--- src/rtl/core_pkg.sv ---
// Shared core types and defaults for the fetch/decode boundary.
// Holds widths, the NOP bubble word and the stage occupancy encoding.
package core_pkg;

  localparam int DEF_XLEN = 32;
  localparam int DEF_ILEN = 32;

  // ADDI x0,x0,0
  localparam logic [31:0] DEF_NOP_INSN = 32'h0000_0013;

  typedef struct packed {
    logic [DEF_ILEN-1:0] insn;
    logic [DEF_XLEN-1:0] pc;
  } fetch_pkt_t;

  typedef enum logic [1:0] {
    OCC_EMPTY = 2'd0,
    OCC_ONE   = 2'd1,
    OCC_TWO   = 2'd2
  } occ_e;

  function automatic fetch_pkt_t mk_pkt(
    input logic [DEF_ILEN-1:0] insn,
    input logic [DEF_XLEN-1:0] pc
  );
    fetch_pkt_t p;
    p.insn = insn;
    p.pc   = pc;
    return p;
  endfunction

endpackage

--- src/rtl/pipe_skid_entry.sv ---
// Single valid+payload holding register with load and clear.
// Clear drops valid and replaces the CLR_MASK bits with RST_VAL.
module pipe_skid_entry #(
  parameter int           W        = 64,
  parameter logic [W-1:0] RST_VAL  = '0,
  parameter logic [W-1:0] CLR_MASK = '0
) (
  input  logic         clk,
  input  logic         rst,
  input  logic         load,
  input  logic         clear,
  input  logic [W-1:0] d,
  output logic         valid,
  output logic [W-1:0] q
);

  logic         valid_d, valid_q;
  logic [W-1:0] data_d, data_q;

  always_comb begin
    valid_d = valid_q;
    data_d  = data_q;
    if (clear) begin
      valid_d = 1'b0;
      data_d  = (data_q & ~CLR_MASK) | (RST_VAL & CLR_MASK);
    end else if (load) begin
      valid_d = 1'b1;
      data_d  = d;
    end
  end

  always_ff @(posedge clk or posedge rst) begin
    if (rst) begin
      valid_q <= 1'b0;
      data_q  <= RST_VAL;
    end else begin
      valid_q <= valid_d;
      data_q  <= data_d;
    end
  end

  assign valid = valid_q;
  assign q     = data_q;

endmodule

--- src/rtl/if_id_pipe_reg.sv ---
// IF/ID stage: valid/ready handshake with a 2-entry skid buffer.
// Optional perf counters enabled by defining IF_ID_PERF_CNT_EN.
module if_id_pipe_reg
  import core_pkg::*;
#(
  parameter int              XLEN     = DEF_XLEN,
  parameter int              ILEN     = DEF_ILEN,
  parameter logic [ILEN-1:0] NOP_INSN = ILEN'(DEF_NOP_INSN)
) (
  input  logic            clk,
  input  logic            rst,
  input  logic            up_valid,
  output logic            up_ready,
  input  logic [ILEN-1:0] up_insn,
  input  logic [XLEN-1:0] up_pc,
  input  logic            flush,
  output logic            dn_valid,
  input  logic            dn_ready,
  output logic [ILEN-1:0] dn_insn,
  output logic [XLEN-1:0] dn_pc,
  output logic [1:0]      occupancy
`ifdef IF_ID_PERF_CNT_EN
  ,
  output logic [31:0]     stall_cnt,
  output logic [31:0]     bubble_cnt
`endif
);

  localparam int W = ILEN + XLEN;

  // Clearing main swaps the insn field for NOP but keeps the PC.
  localparam logic [W-1:0] MAIN_RST  = {NOP_INSN, {XLEN{1'b0}}};
  localparam logic [W-1:0] MAIN_MASK = {{ILEN{1'b1}}, {XLEN{1'b0}}};

  occ_e state_q, state_d;

  logic         main_valid, skid_valid;
  logic [W-1:0] main_q, skid_q, main_d, up_pkt;
  logic         main_load, main_clr;
  logic         skid_load, skid_clr;
  logic         push, pop;

  assign up_pkt = {up_insn, up_pc};
  assign push   = up_valid & up_ready;
  assign pop    = main_valid & dn_ready;

  always_comb begin
    state_d   = state_q;
    main_load = 1'b0;
    main_clr  = 1'b0;
    main_d    = up_pkt;
    skid_load = 1'b0;
    skid_clr  = 1'b0;
    if (flush) begin
      state_d  = OCC_EMPTY;
      main_clr = 1'b1;
      skid_clr = 1'b1;
    end else begin
      unique case (state_q)
        OCC_EMPTY: begin
          if (push) begin
            state_d   = OCC_ONE;
            main_load = 1'b1;
          end
        end
        OCC_ONE: begin
          if (pop && push) begin
            main_load = 1'b1;
          end else if (pop) begin
            state_d  = OCC_EMPTY;
            main_clr = 1'b1;
          end else if (push) begin
            state_d   = OCC_TWO;
            skid_load = 1'b1;
          end
        end
        OCC_TWO: begin
          if (pop) begin
            state_d   = OCC_ONE;
            main_load = 1'b1;
            main_d    = skid_q;
            skid_clr  = 1'b1;
          end
        end
        default: begin
          state_d  = OCC_EMPTY;
          main_clr = 1'b1;
          skid_clr = 1'b1;
        end
      endcase
    end
  end

  always_ff @(posedge clk or posedge rst) begin
    if (rst) state_q <= OCC_EMPTY;
    else     state_q <= state_d;
  end

  pipe_skid_entry #(
    .W        (W),
    .RST_VAL  (MAIN_RST),
    .CLR_MASK (MAIN_MASK)
  ) u_main (
    .clk   (clk),
    .rst   (rst),
    .load  (main_load),
    .clear (main_clr),
    .d     (main_d),
    .valid (main_valid),
    .q     (main_q)
  );

  pipe_skid_entry #(
    .W        (W),
    .RST_VAL  ('0),
    .CLR_MASK ('0)
  ) u_skid (
    .clk   (clk),
    .rst   (rst),
    .load  (skid_load),
    .clear (skid_clr),
    .d     (up_pkt),
    .valid (skid_valid),
    .q     (skid_q)
  );

  assign up_ready  = ~skid_valid;
  assign dn_valid  = main_valid;
  assign dn_insn   = main_q[W-1:XLEN];
  assign dn_pc     = main_q[XLEN-1:0];
  assign occupancy = state_q;

`ifdef IF_ID_PERF_CNT_EN
  logic [31:0] stall_d, stall_q;
  logic [31:0] bubble_d, bubble_q;

  always_comb begin
    stall_d  = stall_q;
    bubble_d = bubble_q;
    if (main_valid && !dn_ready) stall_d = stall_q + 32'd1;
    if (flush && (main_valid || skid_valid)) bubble_d = bubble_q + 32'd1;
  end

  always_ff @(posedge clk or posedge rst) begin
    if (rst) begin
      stall_q  <= '0;
      bubble_q <= '0;
    end else begin
      stall_q  <= stall_d;
      bubble_q <= bubble_d;
    end
  end

  assign stall_cnt  = stall_q;
  assign bubble_cnt = bubble_q;
`endif

endmodule

--- config.mk ---
export PLATFORM = ihp-sg13g2
export DESIGN_NAME = if_id_pipe_reg
export DESIGN_NICKNAME = d
export VERILOG_FILES = /design/src/rtl/core_pkg.sv /design/src/rtl/pipe_skid_entry.sv /design/src/rtl/if_id_pipe_reg.sv
export SDC_FILE = /design/constraint.sdc
export NUM_CORES = 1
export LEC_CHECK = 0
export ABC_CLOCK_PERIOD_IN_PS = 3350
export BUFFER_PORTS_ARGS = -buffer_cell sg13g2_buf_2
export CORE_ASPECT_RATIO = 1.4
export CORE_MARGIN = 20
export CORE_UTILIZATION = 56
export DETAILED_ROUTE_END_ITERATION = 12
export PLACE_DENSITY = 0.83
export SLEW_MARGIN = 20
export SYNTH_ARGS = -nofsm -noshare
export SYNTH_HDL_FRONTEND = slang
export SYNTH_SLANG_ARGS = --single-unit
--- constraint.sdc ---
create_clock -name clk -period 3.35 [get_ports clk]
set_input_delay 0.5025 -clock clk [delete_from_list [all_inputs] [get_ports clk]]
set_output_delay 0.5025 -clock clk [all_outputs]
set_load 0.1 [all_outputs]
==> metrics, run 1 <==
status finished, violations left; violated checks fanout limit; Chip Width between 150 and 200 um; TritonCTS clock tree done; max-fanout violation count 1; Crit Path Class reg -> reg; vias in the first global route just over 5k; Antenna Violating Nets Remaining 0; PortBufs roughly 140; Switch Pwr between 1.5 and 2 mW; layout cell share with drive strength beyond 1 between 20 and 30%; Worst-Skew Late Latency ~0.36 ns; clk sinks around 130; Core ar. 20,400 um^2; Commonest cells post-synth 163 x mux2_1, 132 x dfrbpq_1, 93 x a21oi_1, 34 x nand2b_1, 32 x nor2_1; Avg Cell Area, Syn 22.2 um^2; Post-DP Area between 10,000 and 15,000 um^2; Post-CTS Hold Buffers 0; Yosys top cell area share 54.9%; Num CTS Buffers 49; register area share after synthesis 54.9%; Seq pwr share between 40 and 50%; GPL Wtd Cong between 0.5 and 0.6; GR Util Metal3 between 10% and 20%; Layout Nets just over 800; number of gates resized after CTS 0; Metal4 global-route usage 0%; Synth Warn # 1; cell with the most instances after synthesis mux2_1; Slew @ Worst Pin 0.271 ns; Final Cycle Share 51.6%; Mapped Cells ~530; most utilized layer in the global route result Metal2; post-synthesis register bit count about 130; Die Y roughly 210 um; Max-slew headroom 89.2%; Comb power frac 23.9%; Worst-path clk slew 0.02 ns; synthesized net count 600; RSZ-0062 raised after global routing false; IO Pins roughly 140; count of non-filler cells in the finished layout ~750; Simple-Gate Fraction of Synth Area under 10%; Total Neg Setup Slack 0 ns; worst vdd ir 4.95 mV; setup bufs post-CTS 0; ys flop type dfrbpq_1; DRC Markers 0; initial core utilization slightly below 60%; final hold slack approximately 0.31 ns; cell taking the most area after synthesis dfrbpq_1; Max clock buf depth 3; Pre-Repair DR Iteration Count 4; DRT iter0 DRCs roughly 250; worst-case reg-to-reg path depth 7; P&R area growth vs syn 22.5%; H-tree levels 5; DR vias approximately 4.8k; Final Core Density 70.9%; Hold Vio Cnt, Final 0; Compound-Gate Fraction of Synth Area under 10%; Multi-input gate area between 4000 and 5000 um^2; leakage power between 400 and 500 nW; Crit. End Element flip-flop; Post-Syn Area 11,800 um^2; Crit path required time between 3 and 4 ns; post-route minimum period between 1.5 and 2 ns; Metal3 WL post-DR a little under 10 mm; leading post-synthesis cells by cell area dfrbpq_1 55%, mux2_1 25%, a21oi_1 7.2%, nand2b_1 2.6%, buf_16 2.3%; Clock Tree Root buf_8; number of diodes 0; PwrDens around 470 nW/um^2; row cnt 44; Register Area around 6500 um^2; Final HPWL DP 17.5 mm; Sw Ratio 27.8%; clock share of power a little under 30%; # Taps 0; post-synthesis mux area share 25.1%; Max Cap Violations 0; Hold Path Class reg -> reg; Pint 4.89 mW; Die ar. 34,400 um^2; Critical Path AT 1.96 ns; Overall Global Routing Usage under 10%; # setup viols final 0; FILL cells 866; Metal2 Use GR around a quarter; DRT Metal2 WL 13.0 mm; Layout Skew ~0.012 ns; GR Overflow Total 0; largest family of logic cells by synthesized area multiplexers; global-route wire length before repair around 36 mm; vias per inst around 6.3; final wirelength between 20 and 25 mm; Cell variety after synth 24; final instance area between 10,000 and 15,000 um^2; worst-path fanout max 8; Cells after DPL 700; hold path cells 1; largest net degree at the start of global routing 17; Metal4 Wirelength approximately 600 um; xor and xnor area share after synthesis 0%; fin. max-slew vios 0; startpoint types flip-flop; Fmax ~0.58 GHz; WL/cell around 30 um; initial antenna violation count 0
[worst max-delay path, cell delays in order (launching register included)]
cell and delay (ns):
dfrbpq_1 0.22, and2_1 0.19, a22oi_1 0.16, a21oi_2 0.14
buf_1 0.22, buf_2 0.20, buf_1 0.24, mux2_1 0.22
[per-stage QoR]
stage               worst slack (ns)  power, mW
global placement                1.37       4.74
floorplan                      0.384       4.46
detailed placement              1.29       4.80
CTS                             1.62       6.80
global route                    1.51       6.99
finish                          1.62       6.77
[power groups by stage]
stage / registers (mW) / logic (mW) / clock network, mW
after floorplan: 3.87 / 0.595 / 0
after global placement: 3.16 / 1.58 / 0
after detailed placement: 3.18 / 1.62 / 0
after CTS: 3.17 / 1.63 / 2.00
after global routing: 3.21 / 1.70 / 2.08
final: 3.17 / 1.62 / 1.99
[registers in the layout, summed over array words and instances (netlist names)]
signal	flops
u_main.q	64
u_skid.q	64
u_skid.valid	1
occupancy	2
u_main.valid	1
[path summary, 6_finish.rpt]
path                                          start                       end  slack (ns)
setup / recovery           u_main.valid$_DFFE_PP0P_  u_main.q[17]$_DFFE_PP0P_        1.62
hold / removal             u_main.q[21]$_DFFE_PP0P_  u_main.q[21]$_DFFE_PP0P_        0.31
setup reg to reg           u_main.valid$_DFFE_PP0P_  u_main.q[17]$_DFFE_PP0P_        1.62
hold reg to reg            u_main.q[21]$_DFFE_PP0P_  u_main.q[21]$_DFFE_PP0P_        0.31
max in group asynchronous                       rst  u_main.q[22]$_DFFE_PP0P_        1.96
min in group asynchronous                       rst  u_main.q[11]$_DFFE_PP0P_        0.49
[placed cells by master (no fill, tap or decap), drive strengths merged, types with 2 or more instances in the layout]
master,n
a21o,3
a21oi,94
and2,2
buf,264
dfrbpq,132
inv,16
mux2,163
nand2,2
nand2b,34
nand3,2
nand3b,2
nor2,32
nor2b,2
nor3,2
[final cells by class]
type	instances	share of cell area (%)
clock inverter	4	0.151
timing repair buffer	215	12.6
inverter	12	0.453
sequential	132	44.8
multi-input combinational	341	31.6
clock buffer	49	10.4
[kinds of logic after synthesis]
| logic type | Yosys count |
|---|---|
| flip-flops | 132 |
| multiplexers | 163 |
| AND/OR/NAND/NOR | 79 |
| buffers and inverters | 58 |
| AO/OA/AOI/OAI | 99 |
[metal layers]
metal   vias up  share of wire [%]
Metal1     2416                  -
Metal4        2                2.5
Metal3      104                 42
Metal5        -              0.069
Metal2     2236                 56
(Power assumes the default switching activity.)
==> run 2, diff against run 1 <==
--- a/config.mk
+++ b/config.mk
@@ -5,7 +5,7 @@
 export SDC_FILE = /design/constraint.sdc
 export NUM_CORES = 1
 export LEC_CHECK = 0
-export ABC_CLOCK_PERIOD_IN_PS = 3350
+export ABC_CLOCK_PERIOD_IN_PS = 1600
 export BUFFER_PORTS_ARGS = -buffer_cell sg13g2_buf_2
 export CORE_ASPECT_RATIO = 1.4
 export CORE_MARGIN = 20
==> constraint.sdc (replaced) <==
create_clock -name clk -period 1.6 [get_ports clk]
set_input_delay 0.24 -clock clk [delete_from_list [all_inputs] [get_ports clk]]
set_output_delay 0.24 -clock clk [all_outputs]
set_load 0.1 [all_outputs]
==> run 2 against run 1 <==
Effect of this change: the run still ends with fanout limit unresolved; power up 110%; non-clock buffer count up 8; clock skew down 0.0051 ns; critical endpoint is now occupancy[0]; largest cell class unchanged.
==> metrics, run 2 (synthesized netlist as in run 1, its figures left out) <==
status finished, violations left; violated checks fanout limit; Num CTS Buffers just under 50; hold path cells 2; DRT Metal2 WL about 14 mm; Die Y roughly 210 um; GR Overflow Total 0; Die ar. between 30,000 and 40,000 um^2; vias per inst 6.39; global-route wire length before repair about 37 mm; Hold Vio Cnt, Final 0; initial antenna violation count 0; Max Cap Violations 0; final wirelength around 24 mm; worst-case reg-to-reg path depth 6; Final HPWL DP 18.2 mm; Worst-path clk slew 0.03 ns; Overall Global Routing Usage 9.50%; layout cell share with drive strength beyond 1 between 20% and 30%; Max clock buf depth 3; Pint between 10 and 15 mW; max-fanout violation count 1; GPL Wtd Cong 0.531; FILL cells 836; fin. max-slew vios 0; # Taps 0; vias in the first global route approximately 5.1k; Worst-Skew Late Latency ~0.36 ns; Metal3 WL post-DR ~9.7 mm; setup bufs post-CTS 0; PortBufs around 140; worst-path fanout max 8; Post-CTS Hold Buffers 0; Layout Skew between 0.007 and 0.008 ns; Fmax 0.696 GHz; most frequent cells in the layout 163 x mux2_1, 148 x buf_2, 132 x dfrbpq_1; Final Cycle Share between 80 and 90%; Core ar. ~20,000 um^2; Slew @ Worst Pin about 0.29 ns; clk sinks 132; Crit path required time around 1.4 ns; Layout Nets between 800 and 900; row cnt 44; Crit. End Element primary output; Switch Pwr roughly 4 mW; largest net degree at the start of global routing 17; DRC Markers 0; IO Pins between 100 and 150; Pre-Repair DR Iteration Count 4; H-tree levels 5; number of diodes 0; Chip Width between 150 and 200 um; Antenna Violating Nets Remaining 0; number of gates resized after CTS 0; Total Neg Setup Slack 0 ns; initial core utilization between 50% and 60%; Clock Tree Root buf_8; Comb power frac 24.0%; leakage power approximately 500 nW; Max-slew headroom between 80% and 90%; WL/cell 31.7 um; RSZ-0062 raised after global routing false; most common cell after layout, fill and taps aside mux2_1; final hold slack 0.0762 ns; P&R area growth vs syn 23.7%; PwrDens about 980 nW/um^2; Crit Path Class reg -> out; TritonCTS clock tree done; worst vdd ir approximately 11 mV; # setup viols final 0; DR vias 4,865; Sw Ratio 28.0%; startpoint types flip-flop; clock share of power just under 30%; Critical Path AT around 1.2 ns; Hold Path Class in -> reg; Metal4 Wirelength 742 um; DRT iter0 DRCs between 200 and 300; Seq pwr share 46.6%; post-route minimum period 1.44 ns
==> run 2: power by group through the flow <==
stage | Sequential, mW | Combinational, mW | Clock, mW
final | 6.63 | 3.42 | 4.18
after global routing | 6.72 | 3.59 | 4.37
after CTS | 6.64 | 3.44 | 4.20
after detailed placement | 6.65 | 3.42 | 0
after global placement | 6.60 | 3.35 | 0
after floorplan | 8.07 | 1.25 | 0
==> run 2: cell type report <==
| cell class | count | area [um^2] | share of cell area, % |
|---|---|---|---|
| Clock inverter | 4 | 21.8 | 0.149 |
| Sequential cell | 132 | 6470 | 44.4 |
| Clock buffer | 49 | 1500 | 10.3 |
| Inverter | 12 | 70.8 | 0.486 |
| Multi-Input combinational cell | 341 | 4550 | 31.3 |
| Timing Repair Buffer | 223 | 1950 | 13.4 |
==> run 2: critical path: stages (launching register included) <==
cell and delay (ns):
dfrbpq_1 0.21, buf_1 0.14, buf_1 0.20, buf_2 0.27
==> run 2: final timing paths <==
kind / startpoint / to / slack, ns
worst max register to register: occupancy[0]$_DFFE_PP0P_ / u_skid.q[21]$_DFFE_PP0P_ / 0.19
worst min register to register: u_main.q[5]$_DFFE_PP0P_ / u_main.q[5]$_DFFE_PP0P_ / 0.31
min in group asynchronous: rst / u_skid.q[53]$_DFFE_PP0P_ / 0.26
worst min-delay path: up_pc[2] / u_skid.q[2]$_DFFE_PP0P_ / 0.08
worst max-delay path: occupancy[0]$_DFFE_PP0P_ / occupancy[0] / 0.16
max in group asynchronous: rst / occupancy[1]$_DFFE_PP0P_ / 0.93
==> run 2: metrics by stage <==
stage	instances	setup slack [ns]	instance area, um^2	utilization [%]	power, mW
floorplan	531	0.0631	11800	-	9.31
global placement	708	0.201	13000	64.1	9.95
detailed placement	708	0.154	13000	64.1	10.1
CTS	761	0.146	14600	71.6	14.3
global route	761	0.0753	14600	71.6	14.7
finish	761	0.163	14600	71.6	14.2
==> run 2: layer usage <==
layer	vias up	GRT usage (%)	share of wire, %
Metal5	-	0	0
Metal3	127	13.3	40
Metal4	0	0	3.1
Metal1	2425	-	-
Metal2	2313	26.2	57
